This run uses the ASAP7 PDK with modified .lib files. The gates' delay, capacitance and power values were changed, so the results differ from those of the original ASAP7. The other PDK files (.lef, .gds, wire RC) are unchanged.

$ cat src/rtl/gbdmg_vgm_pkg.sv
// gbdmg_vgm_pkg: shared definitions for the gbdmg VGM command player.
// Holds the VGM opcode constants, the fixed wait lengths, the player state
// enum and the opcode decoder used in the FETCH state.
package gbdmg_vgm_pkg;

  localparam logic [7:0] OP_GB_WRITE = 8'hB3;
  localparam logic [7:0] OP_WAIT_N   = 8'h61;
  localparam logic [7:0] OP_WAIT_735 = 8'h62;
  localparam logic [7:0] OP_WAIT_882 = 8'h63;
  localparam logic [7:0] OP_END      = 8'h66;

  localparam logic [15:0] WAIT_735 = 16'd735;
  localparam logic [15:0] WAIT_882 = 16'd882;

  typedef enum logic [2:0] {FETCH, OPERAND, WRITE, WAIT, DONE, ERROR} state_t;

  // Command class chosen from the opcode byte.
  typedef enum logic [2:0] {K_WRITE, K_WAIT16, K_WAIT, K_SKIP, K_END, K_BAD} kind_t;

  typedef struct packed {
    kind_t       kind;
    logic [2:0]  nops;  // operand bytes still to collect
    logic [15:0] n;     // immediate wait length (K_WAIT only)
  } dec_t;

  function automatic dec_t op_decode(input logic [7:0] op);
    dec_t d;
    d.kind = K_BAD;
    d.nops = 3'd0;
    d.n    = 16'd0;
    if (op == OP_GB_WRITE) begin
      d.kind = K_WRITE;  d.nops = 3'd2;
    end else if (op == OP_WAIT_N) begin
      d.kind = K_WAIT16; d.nops = 3'd2;
    end else if (op == OP_WAIT_735) begin
      d.kind = K_WAIT;   d.n = WAIT_735;
    end else if (op == OP_WAIT_882) begin
      d.kind = K_WAIT;   d.n = WAIT_882;
    end else if (op[7:4] == 4'h7) begin
      d.kind = K_WAIT;   d.n = {12'd0, op[3:0]} + 16'd1;
    end else if (op[7:4] == 4'h8) begin
      d.kind = K_WAIT;   d.n = {12'd0, op[3:0]};
    end else if (op == OP_END) begin
      d.kind = K_END;
    end else if (op[7:4] == 4'h3 || op == 8'h4F || op == 8'h50) begin
      d.kind = K_SKIP;   d.nops = 3'd1;
    end else if (op[7:4] == 4'h4 || op[7:4] == 4'h5 ||
                 op[7:4] == 4'hA || op[7:4] == 4'hB) begin
      // 0x4F, 0x50 and 0xB3 were claimed by earlier branches
      d.kind = K_SKIP;   d.nops = 3'd2;
    end else if (op[7:5] == 3'b110) begin
      d.kind = K_SKIP;   d.nops = 3'd3;
    end else if (op[7:5] == 3'b111) begin
      d.kind = K_SKIP;   d.nops = 3'd4;
    end else begin
      d.kind = K_BAD;
    end
    return d;
  endfunction

endpackage

$ cat src/rtl/gbdmg_vgm_wait.sv
// gbdmg_vgm_wait: VGM wait timer (sample divider + sample counter).
// Ports:
//   clk, rst_n  clock, asynchronous active-low reset
//   load        load counter with n and restart the divider at SAMPLE_DIV-1
//   n           wait length in 44.1 kHz samples (must be nonzero when loaded)
//   run         advance the timer this cycle (0 freezes everything)
//   expire      high on the cycle whose tick takes the counter to zero
module gbdmg_vgm_wait #(
  parameter int SAMPLE_DIV = 567,
  parameter int WAIT_W     = 16
) (
  input  logic              clk,
  input  logic              rst_n,
  input  logic              load,
  input  logic [WAIT_W-1:0] n,
  input  logic              run,
  output logic              expire
);

  localparam int DIV_W = (SAMPLE_DIV > 1) ? $clog2(SAMPLE_DIV) : 1;
  localparam logic [DIV_W-1:0] DIV_LAST = DIV_W'(SAMPLE_DIV - 1);

  logic [DIV_W-1:0]  div;
  logic [WAIT_W-1:0] cnt;

  // Divider counts SAMPLE_DIV cycles per sample; each underflow consumes one sample.
  always_ff @(posedge clk or negedge rst_n) begin
    if (!rst_n) begin
      div <= {DIV_W{1'b0}};
      cnt <= {WAIT_W{1'b0}};
    end else if (load) begin
      div <= DIV_LAST;
      cnt <= n;
    end else if (run) begin
      if (div == {DIV_W{1'b0}}) begin
        div <= DIV_LAST;
        if (cnt != {WAIT_W{1'b0}}) begin
          cnt <= cnt - WAIT_W'(1);
        end
      end else begin
        div <= div - DIV_W'(1);
      end
    end
  end

  assign expire = run && (div == {DIV_W{1'b0}}) && (cnt == WAIT_W'(1));

endmodule

$ cat src/rtl/gbdmg_vgm_player.sv
// gbdmg_vgm_player: VGM byte-stream sequencer feeding the gbdmg APU.
// Accepts VGM command bytes over valid/ready, turns 0xB3 commands into
// single-cycle register writes and times wait commands in sample units.
// Ports:
//   in_clk, in_rst          clock, asynchronous active-low reset
//   in_data/in_valid/out_ready  byte stream handshake
//   in_run                  1 = play, 0 = pause
//   out_reg/out_val/out_wr  APU register write port
//   out_busy                high while waiting
//   out_done                end of stream reached (sticky)
//   out_err                 unsupported opcode seen (sticky)
//   out_loop                only with GBDMG_VGM_LOOP_EN: one-cycle pulse on 0x66
// Optional build macro: GBDMG_VGM_LOOP_EN (0x66 loops instead of stopping).
module gbdmg_vgm_player
  import gbdmg_vgm_pkg::*;
#(
  parameter int SAMPLE_DIV = 567,
  parameter int WAIT_W     = 16
) (
  input  logic       in_clk,
  input  logic       in_rst,
  input  logic [7:0] in_data,
  input  logic       in_valid,
  output logic       out_ready,
  input  logic       in_run,
  output logic [5:0] out_reg,
  output logic [7:0] out_val,
  output logic       out_wr,
  output logic       out_busy,
  output logic       out_done,
  output logic       out_err
`ifdef GBDMG_VGM_LOOP_EN
  ,
  output logic       out_loop
`endif
);

  state_t            state;
  kind_t             kind;
  logic [2:0]        rem;
  logic [7:0]        prev;
  logic              accept;
  dec_t              dec;
  logic [15:0]       full;
  logic              wait_load;
  logic [WAIT_W-1:0] wait_n;
  logic              wait_run;
  logic              expire;

  assign out_ready = in_run && (state == FETCH || state == OPERAND);
  assign accept    = in_valid && out_ready;
  assign wait_run  = in_run && (state == WAIT);

  // Decode the incoming byte and decide whether the wait timer loads this cycle.
  always_comb begin
    dec       = op_decode(in_data);
    full      = {in_data, prev};  // little-endian 16-bit operand pair
    wait_load = 1'b0;
    wait_n    = {WAIT_W{1'b0}};
    if (accept && state == FETCH && dec.kind == K_WAIT && dec.n != 16'd0) begin
      wait_load = 1'b1;
      wait_n    = WAIT_W'(dec.n);
    end else if (accept && state == OPERAND && rem == 3'd1 &&
                 kind == K_WAIT16 && full != 16'd0) begin
      wait_load = 1'b1;
      wait_n    = WAIT_W'(full);
    end else begin
      wait_load = 1'b0;
      wait_n    = {WAIT_W{1'b0}};
    end
  end

  gbdmg_vgm_wait #(
    .SAMPLE_DIV(SAMPLE_DIV),
    .WAIT_W    (WAIT_W)
  ) u_wait (
    .clk   (in_clk),
    .rst_n (in_rst),
    .load  (wait_load),
    .n     (wait_n),
    .run   (wait_run),
    .expire(expire)
  );

  // Command FSM with registered APU write port and status flags.
  always_ff @(posedge in_clk or negedge in_rst) begin
    if (!in_rst) begin
      state    <= FETCH;
      kind     <= K_SKIP;
      rem      <= 3'd0;
      prev     <= 8'h00;
      out_reg  <= 6'h00;
      out_val  <= 8'h00;
      out_wr   <= 1'b0;
      out_busy <= 1'b0;
      out_done <= 1'b0;
      out_err  <= 1'b0;
`ifdef GBDMG_VGM_LOOP_EN
      out_loop <= 1'b0;
`endif
    end else begin
      out_wr <= 1'b0;
`ifdef GBDMG_VGM_LOOP_EN
      out_loop <= 1'b0;
`endif
      case (state)
        FETCH: begin
          if (accept) begin
            kind <= dec.kind;
            rem  <= dec.nops;
            case (dec.kind)
              K_WRITE, K_WAIT16, K_SKIP: state <= OPERAND;
              K_WAIT: begin
                if (dec.n != 16'd0) begin
                  state    <= WAIT;
                  out_busy <= 1'b1;
                end else begin
                  state <= FETCH;
                end
              end
              K_END: begin
`ifdef GBDMG_VGM_LOOP_EN
                out_loop <= 1'b1;
                state    <= FETCH;
`else
                out_done <= 1'b1;
                state    <= DONE;
`endif
              end
              default: begin
                out_err <= 1'b1;
                state   <= ERROR;
              end
            endcase
          end
        end
        OPERAND: begin
          if (accept) begin
            prev <= in_data;
            rem  <= rem - 3'd1;
            if (rem == 3'd1) begin
              if (kind == K_WRITE) begin
                // Register indices beyond the APU map are dropped silently.
                if (prev < 8'h40) begin
                  out_reg <= prev[5:0];
                  out_val <= in_data;
                  out_wr  <= 1'b1;
                  state   <= WRITE;
                end else begin
                  state <= FETCH;
                end
              end else if (kind == K_WAIT16 && full != 16'd0) begin
                out_busy <= 1'b1;
                state    <= WAIT;
              end else begin
                state <= FETCH;
              end
            end
          end
        end
        WRITE: state <= FETCH;
        WAIT: begin
          if (expire) begin
            out_busy <= 1'b0;
            state    <= FETCH;
          end
        end
        DONE:  state <= DONE;
        ERROR: state <= ERROR;
        default: begin
          out_err <= 1'b1;
          state   <= ERROR;
        end
      endcase
    end
  end

endmodule

$ cat config.mk
export PLATFORM = asap7
export DESIGN_NAME = gbdmg_vgm_player
export DESIGN_NICKNAME = d
export VERILOG_FILES = /design/src/rtl/gbdmg_vgm_pkg.sv /design/src/rtl/gbdmg_vgm_wait.sv /design/src/rtl/gbdmg_vgm_player.sv
export SDC_FILE = /design/constraint.sdc
export NUM_CORES = 1
export LEC_CHECK = 0
export BC_NLDM_LIB_FILES = /design/modified/asap7sc7p5t_AO_RVT_FF_nldm_211120.lib /design/modified/asap7sc7p5t_INVBUF_RVT_FF_nldm_220122.lib /design/modified/asap7sc7p5t_OA_RVT_FF_nldm_211120.lib /design/modified/asap7sc7p5t_SIMPLE_RVT_FF_nldm_211120.lib /design/modified/asap7sc7p5t_SEQ_RVT_FF_nldm_220123.lib
export BUFFER_PORTS_ARGS = -buffer_cell BUFx2_ASAP7_75t_R
export CAP_MARGIN = 25
export CORE_ASPECT_RATIO = 1.75
export CORE_MARGIN = 1
export CORE_UTILIZATION = 57
export CORNER = BC
export CTS_BUF_LIST = BUFx2_ASAP7_75t_R BUFx4_ASAP7_75t_R BUFx8_ASAP7_75t_R
export DETAILED_ROUTE_END_ITERATION = 10
export GPL_ROUTABILITY_DRIVEN = 0
export PLACE_DENSITY = 0.85
export SYNTH_ARGS = -nofsm -noshare
export SYNTH_HDL_FRONTEND = slang
export SYNTH_SLANG_ARGS = --single-unit
$ cat constraint.sdc
# times in ps, capacitances in fF
create_clock -name in_clk -period 390 [get_ports in_clk]
set_input_delay 39 -clock in_clk [delete_from_list [all_inputs] [get_ports in_clk]]
set_output_delay 39 -clock in_clk [all_outputs]
set_load 0.5 [all_outputs]
$ cat asap7_excerpts/config.mk
# Excerpt of asap7/config.mk
# The design's config.mk overrides what is set with ?=.
export DONT_USE_CELLS          = *x1p*_ASAP7* *xp*_ASAP7*
export DONT_USE_CELLS          += SDF* ICG*
export PLACE_DENSITY ?= 0.60
export MIN_ROUTING_LAYER       ?= M2
export MIN_CLK_ROUTING_LAYER   ?= M4
export MAX_ROUTING_LAYER       ?= M7
$ cat asap7_excerpts/tech.lef
# Excerpt of asap7/lef/asap7_tech_1x_201209.lef
LAYER M1
  TYPE ROUTING ;
  DIRECTION VERTICAL ;
  PITCH 0.036 ;
  WIDTH 0.018 ;
END M1
LAYER M2
  TYPE ROUTING ;
  DIRECTION HORIZONTAL ;
  WIDTH 0.018 ;
  PITCH 0.045 0.036 ;
END M2
LAYER M3
  TYPE ROUTING ;
  DIRECTION VERTICAL ;
  PITCH 0.036 ;
  WIDTH 0.018 ;
END M3
LAYER M4
  TYPE ROUTING ;
  DIRECTION HORIZONTAL ;
  PITCH 0.048 ;
  WIDTH 0.024 ;
END M4
LAYER M5
  TYPE ROUTING ;
  DIRECTION VERTICAL ;
  PITCH 0.048 ;
  WIDTH 0.024 ;
END M5
LAYER M6
  TYPE ROUTING ;
  DIRECTION HORIZONTAL ;
  PITCH 0.064 ;
  WIDTH 0.032 ;
END M6
LAYER M7
  TYPE ROUTING ;
  DIRECTION VERTICAL ;
  PITCH 0.064 ;
  WIDTH 0.032 ;
  TYPE ROUTING ;
  DIRECTION VERTICAL ;
END M7
# Excerpt of asap7/lef/asap7sc7p5t_28_R_1x_220121a.lef
SITE asap7sc7p5t
  CLASS CORE ;
  SIZE 0.054 BY 0.270 ;
END asap7sc7p5t
$ cat asap7_excerpts/setRC.tcl
# Excerpt of asap7/setRC.tcl
# kohm/um and fF/um, for estimates until the routed wires are extracted.
set_layer_rc -layer M2 -resistance 4.62311E-02 -capacitance 1.84542E-01
set_layer_rc -layer M3 -resistance 3.63251E-02 -capacitance 1.53955E-01
set_layer_rc -layer M4 -resistance 2.03083E-02 -capacitance 1.89434E-01
set_layer_rc -layer M5 -resistance 1.93005E-02 -capacitance 1.71593E-01
set_layer_rc -layer M6 -resistance 1.18619E-02 -capacitance 1.76146E-01
set_layer_rc -layer M7 -resistance 1.25311E-02 -capacitance 1.47030E-01
set_wire_rc -signal -resistance 3.23151E-02 -capacitance 1.73323E-01
set_wire_rc -clock -resistance 5.13971E-02 -capacitance 1.44549E-01
$ cat asap7_excerpts/modified/cells.lib
/* modified .lib: these are not the original PDK's values */
/* An excerpt, not the whole library; the values are the modified ones that the flow read. Cells:
   for some kinds of gate, the type with the most total area after synthesis of run 1. It also
   covers part of the worst setup path after synthesis of run 1. Some of that path's arcs have their
   delay table, with only the index points near the path's slews and loads. Where several tables fit
   an arc's edges, the slowest sets its delay; tables that set no delay on this path are left out.
   The other tables are samples, cut to their first index points. Units and nominal conditions, the
   same in each file, are given once. Everything else is left out. */
/* /design/modified/asap7sc7p5t_AO_RVT_FF_nldm_211120.lib (modified) */
library (asap7sc7p5t_AO_RVT_FF_nldm_211120) {
  delay_model : table_lookup;
  capacitive_load_unit (1,ff);
  leakage_power_unit : "1pW";
  time_unit : "1ps";
  voltage_unit : "1V";
  nom_voltage : 0.77;
  lu_table_template (delay_template_7x7_x1) {
    variable_1 : input_net_transition;
    variable_2 : total_output_net_capacitance;
  }
  power_lut_template (power_template_7x7_x1) {
    variable_1 : input_transition_time;
    variable_2 : total_output_net_capacitance;
  }
  cell (AO21x1_ASAP7_75t_R) {
    area : 0.08748;
    leakage_power () {
      value : 150.088;
    }
    pin (Y) {
      direction : output;
      function : "(A1 * A2) + (B)";
      max_capacitance : 46.08;
      internal_power () {
        related_pin : "B";
        when : "(!A1 * !A2)";
        rise_power (power_template_7x7_x1) {
          index_1 ("5, 10, 20");
          index_2 ("0.72, 1.44");
          values ( \
            "0.178125, 0.186505", \
            "0.169572, 0.176468", \
            "0.164564, 0.170815" \
          );
        }
      }
    }
    pin (A1) {
      direction : input;
      capacitance : 0.576607;
    }
    pin (A2) {
      direction : input;
      capacitance : 0.589781;
    }
    pin (B) {
      direction : input;
      capacitance : 0.590051;
    }
  }
  cell (AO32x1_ASAP7_75t_R) {
    area : 0.11664;
    pin (Y) {
      direction : output;
      function : "(A1 * A2 * A3) + (B1 * B2)";
      max_capacitance : 46.08;
      timing () {
        related_pin : "A3";
        timing_sense : positive_unate;
        timing_type : combinational;
        when : "(A1 * A2 * B1 * !B2)";
        cell_fall (delay_template_7x7_x1) {
          index_1 ("5, 10, 20");
          index_2 ("1.44, 2.88");
          values ( \
            "15.781, 18.4488", \
            "16.55, 19.231", \
            "18.1167, 20.7922" \
          );
        }
      }
    }
    pin (A1) {
      direction : input;
      capacitance : 0.517018;
    }
    pin (A2) {
      direction : input;
      capacitance : 0.436855;
    }
    pin (A3) {
      direction : input;
      capacitance : 0.481227;
    }
    pin (B1) {
      direction : input;
      capacitance : 0.451895;
    }
    pin (B2) {
      direction : input;
      capacitance : 0.412073;
    }
  }
}
/* /design/modified/asap7sc7p5t_INVBUF_RVT_FF_nldm_220122.lib (modified) */
library (asap7sc7p5t_INVBUF_RVT_FF_nldm_211120) {
  lu_table_template (delay_template_7x7_x1) {
    variable_1 : input_net_transition;
    variable_2 : total_output_net_capacitance;
  }
  cell (BUFx2_ASAP7_75t_R) {
    area : 0.0729;
    leakage_power () {
      value : 88.7182;
    }
    pin (Y) {
      direction : output;
      function : "A";
      max_capacitance : 92.16;
    }
    pin (A) {
      direction : input;
      capacitance : 0.796318;
    }
  }
  cell (BUFx6f_ASAP7_75t_R) {
    area : 0.1458;
    pin (Y) {
      direction : output;
      function : "A";
      max_capacitance : 184.32;
      timing () {
        related_pin : "A";
        timing_sense : positive_unate;
        timing_type : combinational;
        cell_fall (delay_template_7x7_x1) {
          index_1 ("5, 10");
          index_2 ("2.88, 5.76, 11.52");
          values ( \
            "11.079, 12.6283, 15.232", \
            "12.6968, 14.2349, 16.8577" \
          );
        }
      }
    }
    pin (A) {
      direction : input;
      capacitance : 1.83976;
    }
  }
  cell (INVx1_ASAP7_75t_R) {
    area : 0.04374;
    leakage_power () {
      value : 53.1644;
    }
    pin (Y) {
      direction : output;
      function : "!A";
      max_capacitance : 46.08;
      timing () {
        related_pin : "A";
        timing_sense : negative_unate;
        timing_type : combinational;
        cell_rise (delay_template_7x7_x1) {
          index_1 ("5, 10, 20");
          index_2 ("0.72, 1.44, 2.88");
          values ( \
            "4.58177, 6.32393, 9.73535", \
            "5.88563, 7.80744, 11.2035", \
            "7.73084, 10.2836, 14.3061" \
          );
        }
      }
    }
    pin (A) {
      direction : input;
      capacitance : 0.820459;
    }
  }
}
/* /design/modified/asap7sc7p5t_OA_RVT_FF_nldm_211120.lib (modified) */
library (asap7sc7p5t_OA_RVT_FF_nldm_211120) {
  lu_table_template (delay_template_7x7_x1) {
    variable_1 : input_net_transition;
    variable_2 : total_output_net_capacitance;
  }
  cell (OA21x2_ASAP7_75t_R) {
    area : 0.10206;
    leakage_power () {
      value : 229.682;
    }
    pin (Y) {
      direction : output;
      function : "(A1 * B) + (A2 * B)";
      max_capacitance : 92.16;
      timing () {
        related_pin : "A1";
        timing_sense : positive_unate;
        timing_type : combinational;
        cell_rise (delay_template_7x7_x1) {
          index_1 ("5, 10");
          index_2 ("1.44, 2.88");
          values ( \
            "13.7287, 15.95", \
            "15.0115, 17.2333" \
          );
        }
      }
    }
    pin (A1) {
      direction : input;
      capacitance : 0.618357;
    }
    pin (A2) {
      direction : input;
      capacitance : 0.64849;
    }
    pin (B) {
      direction : input;
      capacitance : 0.636321;
    }
  }
}
/* /design/modified/asap7sc7p5t_SIMPLE_RVT_FF_nldm_211120.lib (modified) */
library (asap7sc7p5t_SIMPLE_RVT_FF_nldm_250407) {
  lu_table_template (delay_template_7x7) {
    variable_1 : input_net_transition;
    variable_2 : total_output_net_capacitance;
  }
  power_lut_template (power_template_7x7) {
    variable_1 : input_transition_time;
    variable_2 : total_output_net_capacitance;
  }
  cell (AND2x2_ASAP7_75t_R) {
    area : 0.08748;
    pin (Y) {
      direction : output;
      function : "(A * B)";
      max_capacitance : 92.16;
      timing () {
        related_pin : "B";
        timing_sense : positive_unate;
        timing_type : combinational;
        cell_rise (delay_template_7x7) {
          index_1 ("10, 20, 40");
          index_2 ("1.44, 2.88");
          values ( \
            "11.0451, 12.7705", \
            "12.8851, 14.6095", \
            "15.318, 17.0773" \
          );
        }
      }
    }
    pin (A) {
      direction : input;
      capacitance : 0.797393;
    }
    pin (B) {
      direction : input;
      capacitance : 0.813586;
    }
  }
  cell (AND3x1_ASAP7_75t_R) {
    area : 0.08748;
    cell_leakage_power : 64.4823;
    leakage_power () {
      value : 64.4823;
    }
    pin (Y) {
      direction : output;
      function : "(A * B * C)";
      max_capacitance : 46.08;
    }
    pin (A) {
      direction : input;
      capacitance : 0.921184;
    }
    pin (B) {
      direction : input;
      capacitance : 0.86355;
    }
    pin (C) {
      direction : input;
      capacitance : 0.910038;
    }
  }
  cell (NAND2x1_ASAP7_75t_R) {
    area : 0.08748;
    cell_leakage_power : 90.5483;
    leakage_power () {
      value : 90.5483;
    }
    pin (Y) {
      direction : output;
      function : "(!A) + (!B)";
      max_capacitance : 46.08;
      internal_power () {
        related_pin : "B";
        rise_power (power_template_7x7) {
          index_1 ("5, 10, 20");
          index_2 ("0.72, 1.44, 2.88");
          values ( \
            "0.264172, 0.288825, 0.311383", \
            "0.24094, 0.26233, 0.287209", \
            "0.232727, 0.245523, 0.26269" \
          );
        }
      }
    }
    pin (A) {
      direction : input;
      capacitance : 1.38109;
    }
    pin (B) {
      direction : input;
      capacitance : 1.3831;
    }
  }
  cell (NAND2x2_ASAP7_75t_R) {
    area : 0.1458;
    pin (Y) {
      direction : output;
      function : "(!A) + (!B)";
      max_capacitance : 92.16;
      timing () {
        related_pin : "B";
        timing_sense : negative_unate;
        timing_type : combinational;
        cell_fall (delay_template_7x7) {
          index_1 ("40, 80");
          index_2 ("1.44, 2.88, 5.76");
          values ( \
            "6.23232, 8.45274, 11.9545", \
            "7.24057, 10.1238, 14.823" \
          );
        }
      }
    }
    pin (A) {
      direction : input;
      capacitance : 2.68684;
    }
    pin (B) {
      direction : input;
      capacitance : 2.84385;
    }
  }
  cell (NOR2x1_ASAP7_75t_R) {
    area : 0.08748;
    cell_leakage_power : 75.2316;
    leakage_power () {
      value : 75.2316;
    }
    pin (Y) {
      direction : output;
      function : "(!A * !B)";
      max_capacitance : 46.08;
      timing () {
        related_pin : "A";
        timing_sense : negative_unate;
        timing_type : combinational;
        cell_rise (delay_template_7x7) {
          index_1 ("5, 10, 20");
          index_2 ("0.72, 1.44");
          values ( \
            "6.52121, 8.33682", \
            "7.69256, 9.56612", \
            "9.20163, 11.4354" \
          );
        }
      }
    }
    pin (A) {
      direction : input;
      capacitance : 1.03497;
    }
    pin (B) {
      direction : input;
      capacitance : 1.04898;
    }
  }
  cell (OR3x1_ASAP7_75t_R) {
    area : 0.08748;
    cell_leakage_power : 95.3768;
    leakage_power () {
      value : 95.3768;
    }
    pin (Y) {
      direction : output;
      function : "(A) + (B) + (C)";
      max_capacitance : 46.08;
    }
    pin (A) {
      direction : input;
      capacitance : 0.666769;
    }
    pin (B) {
      direction : input;
      capacitance : 0.625451;
    }
    pin (C) {
      direction : input;
      capacitance : 0.659193;
    }
  }
  cell (OR4x2_ASAP7_75t_R) {
    area : 0.11664;
    pin (Y) {
      direction : output;
      function : "(A) + (B) + (C) + (D)";
      max_capacitance : 92.16;
      timing () {
        related_pin : "C";
        timing_sense : positive_unate;
        timing_type : combinational;
        cell_fall (delay_template_7x7) {
          index_1 ("5, 10, 20, 40");
          index_2 ("2.88, 5.76");
          values ( \
            "28.2242, 32.5224", \
            "28.9613, 33.2622", \
            "30.3783, 34.6792", \
            "33.1528, 37.4607" \
          );
        }
      }
    }
    pin (A) {
      direction : input;
      capacitance : 0.670092;
    }
    pin (B) {
      direction : input;
      capacitance : 0.626249;
    }
    pin (C) {
      direction : input;
      capacitance : 0.623917;
    }
    pin (D) {
      direction : input;
      capacitance : 0.642309;
    }
  }
  cell (TIEHIx1_ASAP7_75t_R) {
    area : 0.04374;
    cell_leakage_power : 0.812955;
    leakage_power () {
      value : 0.812955;
    }
    pin (H) {
      direction : output;
      function : "1";
    }
  }
  cell (XNOR2x2_ASAP7_75t_R) {
    area : 0.16038;
    cell_leakage_power : 182.151;
    leakage_power () {
      value : 182.151;
    }
    pin (Y) {
      direction : output;
      function : "(A * B) + (!A * !B)";
      max_capacitance : 92.16;
      timing () {
        related_pin : "A";
        timing_sense : non_unate;
        timing_type : combinational;
        cell_rise (delay_template_7x7) {
          index_1 ("5, 10");
          index_2 ("1.44, 2.88");
          values ( \
            "12.8559, 14.2617", \
            "13.5722, 14.9814" \
          );
        }
      }
    }
    pin (A) {
      direction : input;
      capacitance : 1.16882;
    }
    pin (B) {
      direction : input;
      capacitance : 1.09549;
    }
  }
}
/* /design/modified/asap7sc7p5t_SEQ_RVT_FF_nldm_220123.lib (modified) */
library (asap7sc7p5t_SEQ_RVT_FF_nldm_220123) {
  lu_table_template (delay_template_7x7) {
    variable_1 : input_net_transition;
    variable_2 : total_output_net_capacitance;
  }
  power_lut_template (passive_power_template_7x1) {
    variable_1 : input_transition_time;
  }
  cell (DFFASRHQNx1_ASAP7_75t_R) {
    area : 0.37908;
    leakage_power () {
      value : 297.447;
    }
    pin (QN) {
      direction : output;
      function : "IQN";
      max_capacitance : 46.08;
      timing () {
        related_pin : "CLK";
        timing_sense : non_unate;
        timing_type : rising_edge;
        cell_rise (delay_template_7x7) {
          index_1 ("5, 10, 20");
          index_2 ("2.88, 5.76, 11.52, 23.04");
          values ( \
            "49.0837, 59.3424, 76.7932, 109.424", \
            "50.7034, 60.96, 78.45, 111.011", \
            "53.5736, 63.8333, 81.3167, 113.878" \
          );
        }
      }
    }
    pin (CLK) {
      direction : input;
      capacitance : 0.618877;
      internal_power () {
        when : "(!D * !RESETN * !SETN * !QN)";
        rise_power (passive_power_template_7x1) {
          index_1 ("5, 10, 20");
          values ( \
            "0.291015, 0.286804, 0.282726" \
          );
        }
      }
    }
    pin (D) {
      direction : input;
      capacitance : 0.766818;
    }
    pin (RESETN) {
      direction : input;
      capacitance : 0.987578;
    }
    pin (SETN) {
      direction : input;
      capacitance : 1.43229;
    }
    ff (IQN,IQNN) {
      clear : "!SETN";
      clocked_on : "CLK";
      next_state : "!D";
      preset : "!RESETN";
    }
  }
}
Results with the modified .lib:
**Use of the excerpt's cells after synthesis of run 1**

Instances and area:

| cell type | number | area of all instances (sq um) |
|---|---|---|
| DFFASRHQNx1 | 61 | 23.124 |
| AO21x1 | 50 | 4.374 |
| NAND2x1 | 35 | 3.062 |
| NOR2x1 | 33 | 2.887 |
| AND3x1 | 32 | 2.799 |
| INVx1 | 60 | 2.624 |
| AND2x2 | 28 | 2.449 |
| OA21x2 | 21 | 2.143 |
| XNOR2x2 | 8 | 1.283 |
| OR3x1 | 12 | 1.050 |
| AO32x1 | 6 | 0.700 |
| BUFx2 | 9 | 0.656 |
| BUFx6f | 2 | 0.292 |
| NAND2x2 | 1 | 0.146 |
| OR4x2 | 1 | 0.117 |
| TIEHIx1 | 1 | 0.044 |
| other types (26) | 94 | 11.431 |
| total | 454 | 59.180 |

**Slew, load and delay along the worst setup path after synthesis of run 1**

Ideal clock, no wire load.

- Path type: reg-to-reg
- Launch clock arrival: 0.0 ps

Arc by arc:

| cell type | timing arc | edges | slew at the input (ps) | fanout | load (fF) | cell delay (ps) |
|---|---|---|---|---|---|---|
| DFFASRHQNx1 | CLK -> QN | rise -> rise | 0.0 | 7 | 8.54 | 66.1 |
| NAND2x2 | B -> Y | rise -> fall | 63.1 | 5 | 3.50 | 10.3 |
| OR4x2 | C -> Y | fall -> fall | 14.5 | 4 | 3.83 | 31.0 |
| AO211x2 | B -> Y | fall -> fall | 15.3 | 7 | 5.64 | 16.7 |
| AND5x1 | E -> Y | fall -> fall | 11.7 | 1 | 0.48 | 13.0 |
| AO32x1 | A3 -> Y | fall -> fall | 4.0 | 1 | 1.83 | 16.4 |
| BUFx6f | A -> Y | fall -> fall | 9.1 | 10 | 9.16 | 15.5 |
| NAND2x1 | B -> Y | fall -> rise | 10.6 | 7 | 4.80 | 13.1 |
| AND2x2 | B -> Y | rise -> rise | 23.8 | 2 | 1.17 | 13.0 |
| AO21x1 | A2 -> Y | rise -> rise | 5.5 | 1 | 0.77 | 8.2 |

- Arrival time: 203.4 ps
- Data required time: 374.6 ps
- Path slack: 171.2 ps

Results with the modified .lib:
==> results.py, run 1 <==
metrics = {
    "layout": {
        "antennaDiodeCount": 0,
        "drive_above_1_share_pct": 24.3,
        "multi_input_area_um2": 31.7,
        "stdcell_count": 642,
        "n_fill_cell": 585,
        "top_regs": "u_wait.cnt (16), u_wait.div (10)",
        "largest_reg_flops": 16,
        "regMostFlops": "u_wait.cnt",
        "area_growth_pct": 13.3,
        "nets": 551,
        "ff_latch_area_um2": 23.1,
        "fin_util_pct": 66.1,
        "fin_area_um2": 67.1,
    },
    "logic_synthesis": {
        "syn_inst": 454,
        "synth_xor_area_share_pct": 2.71,
        "synth.avg_cell_area_um2": 0.130,
        "yosysWarnings": 1,
        "ys_ff_latch": 61,
        "synth_area_um2": 59.2,
        "synth_compound_area_share_pct": 21.0,
        "synthAdderAreaFrac_pct": 0,
        "synth_comb_area_leader": "simple AND/OR/NAND/NOR gates",
        "ys.flop_type": "DFFASRHQNx1",
        "ys_async_sr_fraction_pct": 100,
        "synth.distinct_cells": 42,
        "synth-seq-area-share_pct": 39.1,
        "synthSimpleGateAreaFrac_pct": 29.9,
    },
    "sta": {
        "final.period_utilization_pct": 71.0,
        "timing.fmax_ghz": 3.61,
        "min_period_ps": 277,
        "slew_headroom_pct": 58.2,
        "tightestPinTransition_ps": 134,
        "clock_skew_ps": 3.38,
        "hold_viol_final": 0,
        "setup_tns_ps": 0,
        "setup_viol": 0,
        "rsz0062_at_grt": "false",
        "slew_viol_final": 0,
    },
    "place": {
        "hpwl_um": 974,
        "portBuffers": 30,
        "placed_cells": 626,
        "post_dp_cell_area_um2": 65.6,
    },
    "worst_setup_path": {
        "crit_slowest_cell": "DFFASRHQNx1",
        "cp.required_ps": 423,
        "critical_path.max_stage_delay_ps": 74,
        "crit_arrival_ps": 310,
        "cp_max_fo": 19,
        "path_buf_inv": 0,
        "worstPathCellList": "AND4x1 -> NAND3x1 -> AO211x2 -> AND5x1 -> AO32x1 -> NAND2x1 -> AND2x2 -> AO21x1",
        "worstSetupEndpointType": "flip-flop",
        "cp_num_cells": 8,
        "crit_family": "simple AND/OR/NAND/NOR gates",
        "r2r_cells": 8,
        "start_kind": "flip-flop",
        "r2r_setup_slack_ps": 113,
        "criticalPathCategory": "flip-flop to flip-flop",
    },
    "detailed_routing": {
        "wl_mm": 1.23,
        "post_drt_wl_per_cell_um": 1.92,
        "wl_m3_um": 726,
        "dr.first_iter.drc_count": 46,
        "vias": 4544,
        "drc": 0,
        "ant_nets": 0,
        "viasPerCell": 7.08,
        "first_pass_iters": 4,
        "m4WireLength_um": 103,
        "wl_m2_um": 358,
    },
    "floorplan": {
        "ios": 31,
        "start_util_pct": 58.3,
        "core-area_um2": 101,
        "die_x_um": 9.70,
        "die_area_um2": 150,
        "rows": 49,
        "die-height_um": 15.5,
    },
    "power": {
        "power_mw": 0.354,
        "ir_drop_mv": 1.91,
        "p_leak_nw": 57.6,
        "power_density_mw_per_mm2": 5280,
    },
    "clocking": {
        "post-cts-setup-buffers": 0,
        "cts_max_level": 3,
        "clk_pin_slew_ps": 17,
        "tritoncts": "done",
        "clk_path_buf_depth": 2,
        "clock_sinks": 61,
        "cts_resized": 0,
        "cts_buffers": 9,
        "insertion_delay_ps": 48,
        "cts_root_buf": "BUFx4",
        "ctsHoldBuffers": 0,
    },
    "grt": {
        "grt_use_total_pct": 10.2,
        "grt_pass1_vias": 4248,
        "grt_overflow": 0,
        "grt_max_degree": 38,
        "grt_first_pass_wirelength_mm": 2.00,
    },
    "outcome": {
        "status": "finished, final reports clean",
    },
    "job": {
        "maxCapViolCount": 0,
    },
    "min_path": {
        "hp-class": "primary input to asynchronous set/reset pin",
    },
}
==> cell usage after synthesis, types with 2 or more instances <==
cell	instances	area share, %
AND2x2	28	4.1
AND3x1	32	4.7
AND4x1	19	3.3
AND5x1	7	1.4
AO21x1	50	7.4
AO221x1	6	1.5
AO222x2	2	0.59
AO22x1	4	0.89
AO32x1	6	1.2
AOI21x1	8	1.6
BUFx2	9	1.1
BUFx3	5	0.74
BUFx6f	2	0.49
DFFASRHQNx1	61	39
INVx1	60	4.4
NAND2x1	35	5.2
NAND3x1	3	0.81
NOR2x1	33	4.9
NOR3x1	2	0.54
OA211x2	7	1.4
OA21x2	21	3.6
OA22x2	2	0.49
OAI21x1	4	0.79
OR2x2	6	0.89
OR3x1	12	1.8
OR4x1	6	1.0
XNOR2x2	8	2.2
XOR2x2	2	0.54
==> final timing paths <==
| kind | from | endpoint |
|---|---|---|
| worst min register to register | out_busy | out_busy |
| worst min-delay path | in_rst | out_busy |
| max in group asynchronous | in_rst | prev[6] |
| min in group in_clk | in_data[3] | prev[3] |
| worst max register to register | state[1] | u_wait.cnt[13] |
| worst max-delay path | state[1] | u_wait.cnt[13] |
==> layout by cell type (no fill, tap or decap), types with 19 or more instances in the layout <==
cell / Yosys / routed
DFFASRHQNx1: 61 / 61
TIEHIx1: 1 / 61
INVx1: 60 / 60
AO21x1: 50 / 50
NAND2x1: 35 / 35
NOR2x1: 33 / 33
AND3x1: 32 / 32
BUFx2: 9 / 30
AND2x2: 28 / 28
OA21x2: 21 / 21
AND4x1: 19 / 19
==> layout make-up <==
class | instances | share of cell area [%]
Tap cell | 98 | 4.26
Inverter | 61 | 4.00
Tie cell | 61 | 3.98
Sequential cell | 61 | 34.5
Timing Repair Buffer | 31 | 3.91
Multi-Input combinational cell | 314 | 47.2
Clock buffer | 9 | 1.37
Clock inverter | 7 | 0.739
==> through the flow <==
| step | hold slack, ps | setup slack [ps] |
|---|---|---|
| after CTS | 3.81 | 118 |
| after floorplan | 11.7 | 171 |
| after detailed placement | 39.4 | 123 |
| after global placement | 38.7 | 127 |
| after global routing | 2.58 | 107 |
| final | 2.53 | 113 |
==> cells by family (layout without fill, tap and decap cells) <==
| group | Yosys count | count (layout) |
|---|---|---|
| other cells | 1 | 61 |
| compound gates | 115 | 115 |
| simple gates | 189 | 189 |
| buf+inv | 78 | 108 |
| xor+xnor | 10 | 10 |
| flops | 61 | 61 |
==> where the power goes <==
part	total (mW)	switching [mW]	internal, mW
Combinational	0.0420	0.0303	0.0116
Clock	0.165	0.109	0.0558
Sequential	0.147	0	0.147
Total	0.354	0.140	0.214
==> per-layer routing <==
layer | GRT usage [%] | vias up | part of all wire, %
M1 | - | 1687 | -
M2 | 18.4 | 2496 | 29
M3 | 24.6 | 317 | 59
M4 | 2.26 | 44 | 8.3
M5 | 3.88 | 0 | 3.7
M6 | 0 | 0 | 0
M7 | 0 | - | 0
No activity file was read; power rests on OpenSTA's default activity.
==> inputs of run 2 (changes only) <==
ABC_AREA = 1   (was not set)
PLACE_DENSITY = 0.88   (was 0.85)
clock period = 240 ps   (was 390 ps; I/O delays follow)
Results with the modified .lib:
==> results.py, run 2 <==
metrics = {
    "power": {
        "clkPwrFrac_pct": 45.2,
        "p_int_mw": 0.388,
        "p_switching_mw": 0.229,
        "ir_drop_mv": 3.18,
        "p_sw_share_pct": 37.1,
        "seq_power_share_pct": 41.8,
        "power_density_mw_per_mm2": 8440,
        "p_leak_nw": 65.0,
        "pwr-share-comb_pct": 13.1,
        "power_mw": 0.618,
    },
    "detailed_routing": {
        "vias": 4630,
        "ant_nets": 0,
        "topRoutingLayerUsed": "M5",
        "m4WireLength_um": 88,
        "wl_m3_um": 768,
        "dr.first_iter.drc_count": 97,
        "first_pass_iters": 3,
        "post_drt_wl_per_cell_um": 1.83,
        "viasPerCell": 6.65,
        "wl_mm": 1.28,
        "drc": 0,
        "wl_m2_um": 368,
    },
    "sta": {
        "min_period_ps": 222,
        "slew_viol_final": 0,
        "hold_viol_final": 0,
        "setup_viol": 0,
        "final.period_utilization_pct": 92.6,
        "timing.fmax_ghz": 4.50,
        "whs_ps": 2.72,
        "clock_skew_ps": 3.65,
        "tightestPinTransition_ps": 136,
        "setup_tns_ps": 0,
        "slew_headroom_pct": 57.5,
        "worst_slack_ps": 17.9,
        "rsz0062_at_grt": "false",
    },
    "logic_synthesis": {
        "synth_area_leaders": "DFFASRHQNx1 37%, AOI21x1 7.4%, NOR2x1 6.4%",
        "ys_ff_latch": 61,
        "synth_top_area_share_pct": 36.7,
        "synth.avg_cell_area_um2": 0.133,
        "yosysWarnings": 1,
        "synth.distinct_cells": 37,
        "syn_inst": 475,
        "synth_area_um2": 63.1,
        "ys.flop_type": "DFFASRHQNx1",
        "synth-seq-area-share_pct": 36.7,
        "ys_async_sr_fraction_pct": 100,
        "yosysMostFrequentCell": "DFFASRHQNx1",
        "synth_top_area_cell": "DFFASRHQNx1",
        "yosys-top-cells-count": "61 x DFFASRHQNx1, 56 x INVx1, 46 x NOR2x1, 41 x AND3x1, 41 x AO21x1",
    },
    "clocking": {
        "cts_resized": 0,
        "cts_buffers": 9,
        "clk_pin_slew_ps": 17,
        "cts_max_level": 3,
        "tritoncts": "done",
        "insertion_delay_ps": 48,
        "cts_root_buf": "BUFx4",
        "clock_sinks": 61,
        "clk_path_buf_depth": 2,
    },
    "grt": {
        "grt_max_degree": 33,
        "grt_use_total_pct": 10.4,
        "grt_overflow": 0,
        "grt_first_pass_wirelength_mm": 2.09,
        "grt_pass1_vias": 4478,
    },
    "worst_setup_path": {
        "worstSetupEndpointType": "flip-flop",
        "crit_arrival_ps": 255,
        "r2r_cells": 7,
        "cp.required_ps": 272,
        "r2r_setup_slack_ps": 18,
        "endpoint": "u_wait.cnt[9]",
        "cp_max_fo": 21,
        "criticalPathCategory": "flip-flop to flip-flop",
        "startpoint": "state[2]",
        "r2r-end": "u_wait.cnt[9]",
        "start_kind": "flip-flop",
        "timing.rr.start": "state[2]",
    },
    "floorplan": {
        "die_area_um2": 158,
        "die_x_um": 9.95,
        "die-height_um": 15.9,
        "start_util_pct": 58.1,
        "rows": 51,
        "ios": 31,
        "core-area_um2": 109,
    },
    "outcome": {
        "status": "finished, final reports clean",
    },
    "layout": {
        "most-common-layout-cells": "61 x DFFASRHQNx1, 61 x TIEHIx1, 56 x INVx1",
        "area_growth_pct": 16.1,
        "fin_util_pct": 67.4,
        "stdcell_count": 696,
        "largest_reg_flops": 16,
        "antennaDiodeCount": 0,
        "drive_above_1_share_pct": 26.9,
        "nets": 602,
        "fin_area_um2": 73.2,
        "regMostFlops": "u_wait.cnt",
        "top_regs": "u_wait.cnt (16), u_wait.div (10)",
    },
    "place": {
        "hpwl_mm": 1.02,
        "post_dp_cell_area_um2": 71.1,
        "portBuffers": 30,
        "placed_cells": 672,
        "place_worst_setup_slack_ps": 22.7,
    },
    "job": {
        "maxCapViolCount": 0,
    },
    "min_path": {
        "hp-class": "primary input to asynchronous set/reset pin",
    },
}
==> run 2: cell count changes after synthesis, moves of 8 or more <==
cell	delta
AOI22x1	+11
AND3x1	+9
OR3x1	-12
NOR2x1	+13
OAI21x1	+9
AND4x1	-9
AOI21x1	+32
OA21x2	-11
XOR2x2	+8
AO21x1	-9
==> run 2: worst min path at each step <==
stage                     endpoint  slack (ps)
after global placement    out_busy          39
after detailed placement   out_err          39
after CTS                  prev[4]           2
after global routing       prev[4]           1
final                      out_err           3
after floorplan            kind[0]          -3
==> run 2: critical path: stages (launching register included) <==
cell         delay, ps
DFFASRHQNx1         73
AND3x1              31
NAND3x2             17
INVx3                6
AOI21x1             23
BUFx6f              26
AOI211x1            12
AOI21x1              7
==> run 2: metal layers <==
layer  global-route usage, %  vias up
M3                      25.6      264
M5                      3.73        0
M1                         -     1755
M4                      1.93       46
M2                      18.6     2565
M6                         0        0
M7                         0        -
==> run 2: cell families (layout without fill, tap and decap cells) <==
logic type	count (synthesis)	in the layout	share of synthesized area [%]
xor+xnor	15	15	3.81
compound gates	127	127	22.8
flops	61	61	36.7
buf+inv	78	137	7.26
simple gates	193	193	29.4
other cells	1	61	0.0693
==> run 2: power by group through the flow <==
stage | Clock (mW) | Sequential [mW] | Combinational (mW)
global placement | 0 | 0.266 | 0.0758
detailed placement | 0 | 0.266 | 0.0768
floorplan | 0 | 0.266 | 0.0568
finish | 0.279 | 0.258 | 0.0807
global route | 0.290 | 0.258 | 0.0841
CTS | 0.280 | 0.258 | 0.0799
==> run 2: cell type report <==
type / instances / area (um^2)
clock buffer: 11 / 1.17
clock inverter: 4 / 0.292
fill: 542 / 35.3
inverter: 63 / 2.96
multi-input combinational: 335 / 35.3
sequential: 61 / 23.1
tap: 102 / 2.97
tie: 61 / 2.67
timing repair buffer: 59 / 4.71
==> run 2: repair_timing <==
| item | CTS | global route |
|---|---|---|
| hold buffers | 9 | 0 |
| setup buffers | 0 | 0 |
| setup endpoints to repair | 0 | 0 |
| hold endpoints to repair | 29 | 0 |
==> inputs of run 3 (changes only) <==
ABC_AREA = 0   (was 1)
CORE_UTILIZATION = 56   (was 57)
PLACE_DENSITY = 0.87   (was 0.88)
Results with the modified .lib:
==> results.py, run 3 (synthesis gave the netlist of run 1 again) <==
metrics = {
    "layout": {
        "ff_latch_area_um2": 23.1,
        "area_growth_pct": 17.0,
        "drive_above_1_share_pct": 28.1,
        "n_fill_cell": 563,
        "top_regs": "u_wait.cnt (16), u_wait.div (10)",
        "fin_util_pct": 66.4,
        "largest_reg_flops": 16,
        "regMostFlops": "u_wait.cnt",
        "most-common-layout-cells": "61 x DFFASRHQNx1, 61 x TIEHIx1, 60 x INVx1",
        "nets": 580,
        "antennaDiodeCount": 0,
        "multi_input_area_um2": 31.7,
    },
    "power": {
        "ir_drop_mv": 3.72,
        "p_leak_nw": 59.9,
        "power_density_mw_per_mm2": 8290,
        "power_mw": 0.574,
    },
    "clocking": {
        "clk_pin_slew_ps": 18,
        "cts_root_buf": "BUFx4",
        "clock_sinks": 61,
        "tritoncts": "done",
        "cts_max_level": 3,
        "cts_buffers": 9,
        "insertion_delay_ps": 47,
        "clk_path_buf_depth": 2,
        "cts_resized": 0,
    },
    "min_path": {
        "hp-class": "primary input to asynchronous set/reset pin",
    },
    "grt": {
        "grt_overflow": 0,
        "grt_use_total_pct": 10.8,
        "grt_pass1_vias": 4460,
        "grt_first_pass_wirelength_mm": 2.12,
        "grt_max_degree": 33,
    },
    "worst_setup_path": {
        "cp_max_fo": 12,
        "worstSetupEndpointType": "flip-flop",
        "criticalPathCategory": "flip-flop to flip-flop",
        "start_kind": "flip-flop",
        "crit_arrival_ps": 264,
        "cp.required_ps": 272,
    },
    "floorplan": {
        "die_x_um": 9.77,
        "start_util_pct": 56.8,
        "rows": 50,
        "die_area_um2": 152,
        "die-height_um": 15.6,
        "core-area_um2": 104,
        "ios": 31,
    },
    "sta": {
        "slew_headroom_pct": 56.6,
        "clock_skew_ps": 3.90,
        "final.period_utilization_pct": 96.7,
        "hold_viol_final": 1,
        "whs_ps": -1.66,
        "rsz0062_at_grt": "false",
        "slew_viol_final": 0,
        "setup_tns_ps": 0,
        "timing.fmax_ghz": 4.31,
        "setup_viol": 0,
        "tightestPinTransition_ps": 139,
        "min_period_ps": 232,
    },
    "job": {
        "maxCapViolCount": 0,
    },
    "detailed_routing": {
        "ant_nets": 0,
        "vias": 4678,
        "wl_mm": 1.32,
        "dr.first_iter.drc_count": 151,
        "viasPerCell": 6.95,
        "first_pass_iters": 4,
        "drc": 0,
        "post_drt_wl_per_cell_um": 1.96,
    },
    "outcome": {
        "violations": "negative hold slack",
        "status": "finished, violations left",
    },
    "place": {
        "hpwl_mm": 1.04,
        "portBuffers": 30,
    },
}
## run 3: cell types whose count changed in the layout (fill, tap and decap cells not counted), moves of 6 or more
cell     before  now
AO21x1       41   50
XOR2x2       10    2
NOR2x2        6    0
AND4x1       10   19
OR3x1         0   12
OA211x2       0    7
OAI21x1      13    4
NOR2x1       46   33
OA21x2       10   21
AOI21x1      40    8
AND2x2       34   28
AOI22x1      11    0
AND3x1       41   32
## run 3: path summary, 6_finish.rpt
kind	endpoint	slack [ps]	cells after the start	startpoint
max in group asynchronous	u_wait.cnt[3]	164	3	in_rst
max	u_wait.div[6]	8	8	state[1]
min	u_wait.div[0]	-2	2	in_rst
min reg2reg	out_busy	39	1	out_busy
max reg2reg	u_wait.div[6]	8	8	state[1]
min in group in_clk	prev[3]	3	3	in_data[3]
## run 3: worst max-delay path, cell delays in order, from the launching register on
cell	delay, ps
DFFASRHQNx1	66
NAND2x2	16
OR4x2	17
AO211x2	18
AND5x1	21
AO32x1	28
BUFx3	26
AO21x1	11
AO22x1	10
## run 3: through the flow
stage / std cells / cell area [um^2] / hold slack [ps] / worst slack, ps
CTS: 673 / 69.3 / 0.418 / 11.2
detailed placement: 649 / 67.3 / 39.0 / 16.4
finish: 673 / 69.3 / -1.66 / 7.99
floorplan: 514 / 61.8 / -3.34 / 21.2
global route: 673 / 69.3 / 0.560 / 6.11
global placement: 649 / 67.3 / 38.6 / 19.5
## run 3: layout make-up
cell class / count / area share (%)
Tap cell: 100 / 4.21
Timing Repair Buffer: 60 / 6.95
Inverter: 61 / 3.87
Multi-Input combinational cell: 314 / 45.7
Clock buffer: 11 / 1.54
Tie cell: 61 / 3.85
Sequential cell: 61 / 33.4
Clock inverter: 5 / 0.463
## run 3: report_power, final
group | total, mW | switching [mW] | leakage [nW] | internal, mW
clock | 0.264 | 0.168 | 1.11 | 0.0954
sequential | 0.239 | 0 | 11.1 | 0.239
combinational | 0.0718 | 0.0513 | 47.7 | 0.0204
total | 0.574 | 0.220 | 59.9 | 0.355
## run 3: timing repair
action                                 CTS  global route
hold buffers                             8             0
setup buffers                            0             0
endpoints found under the hold margin   24             0
setup endpoints to repair                0             0
## run 3: routing by layer
layer  vias to the layer above  part of all wire [%]  track usage (%)  wire, um
M7                           -                     0                0         0
M4                          49                   9.4             2.39       124
M1                        1745                     -                -         -
M5                           0                   2.8             2.81        37
M6                           0                     0                0         0
M3                         380                    60             27.6       796
M2                        2504                    27             18.8       362
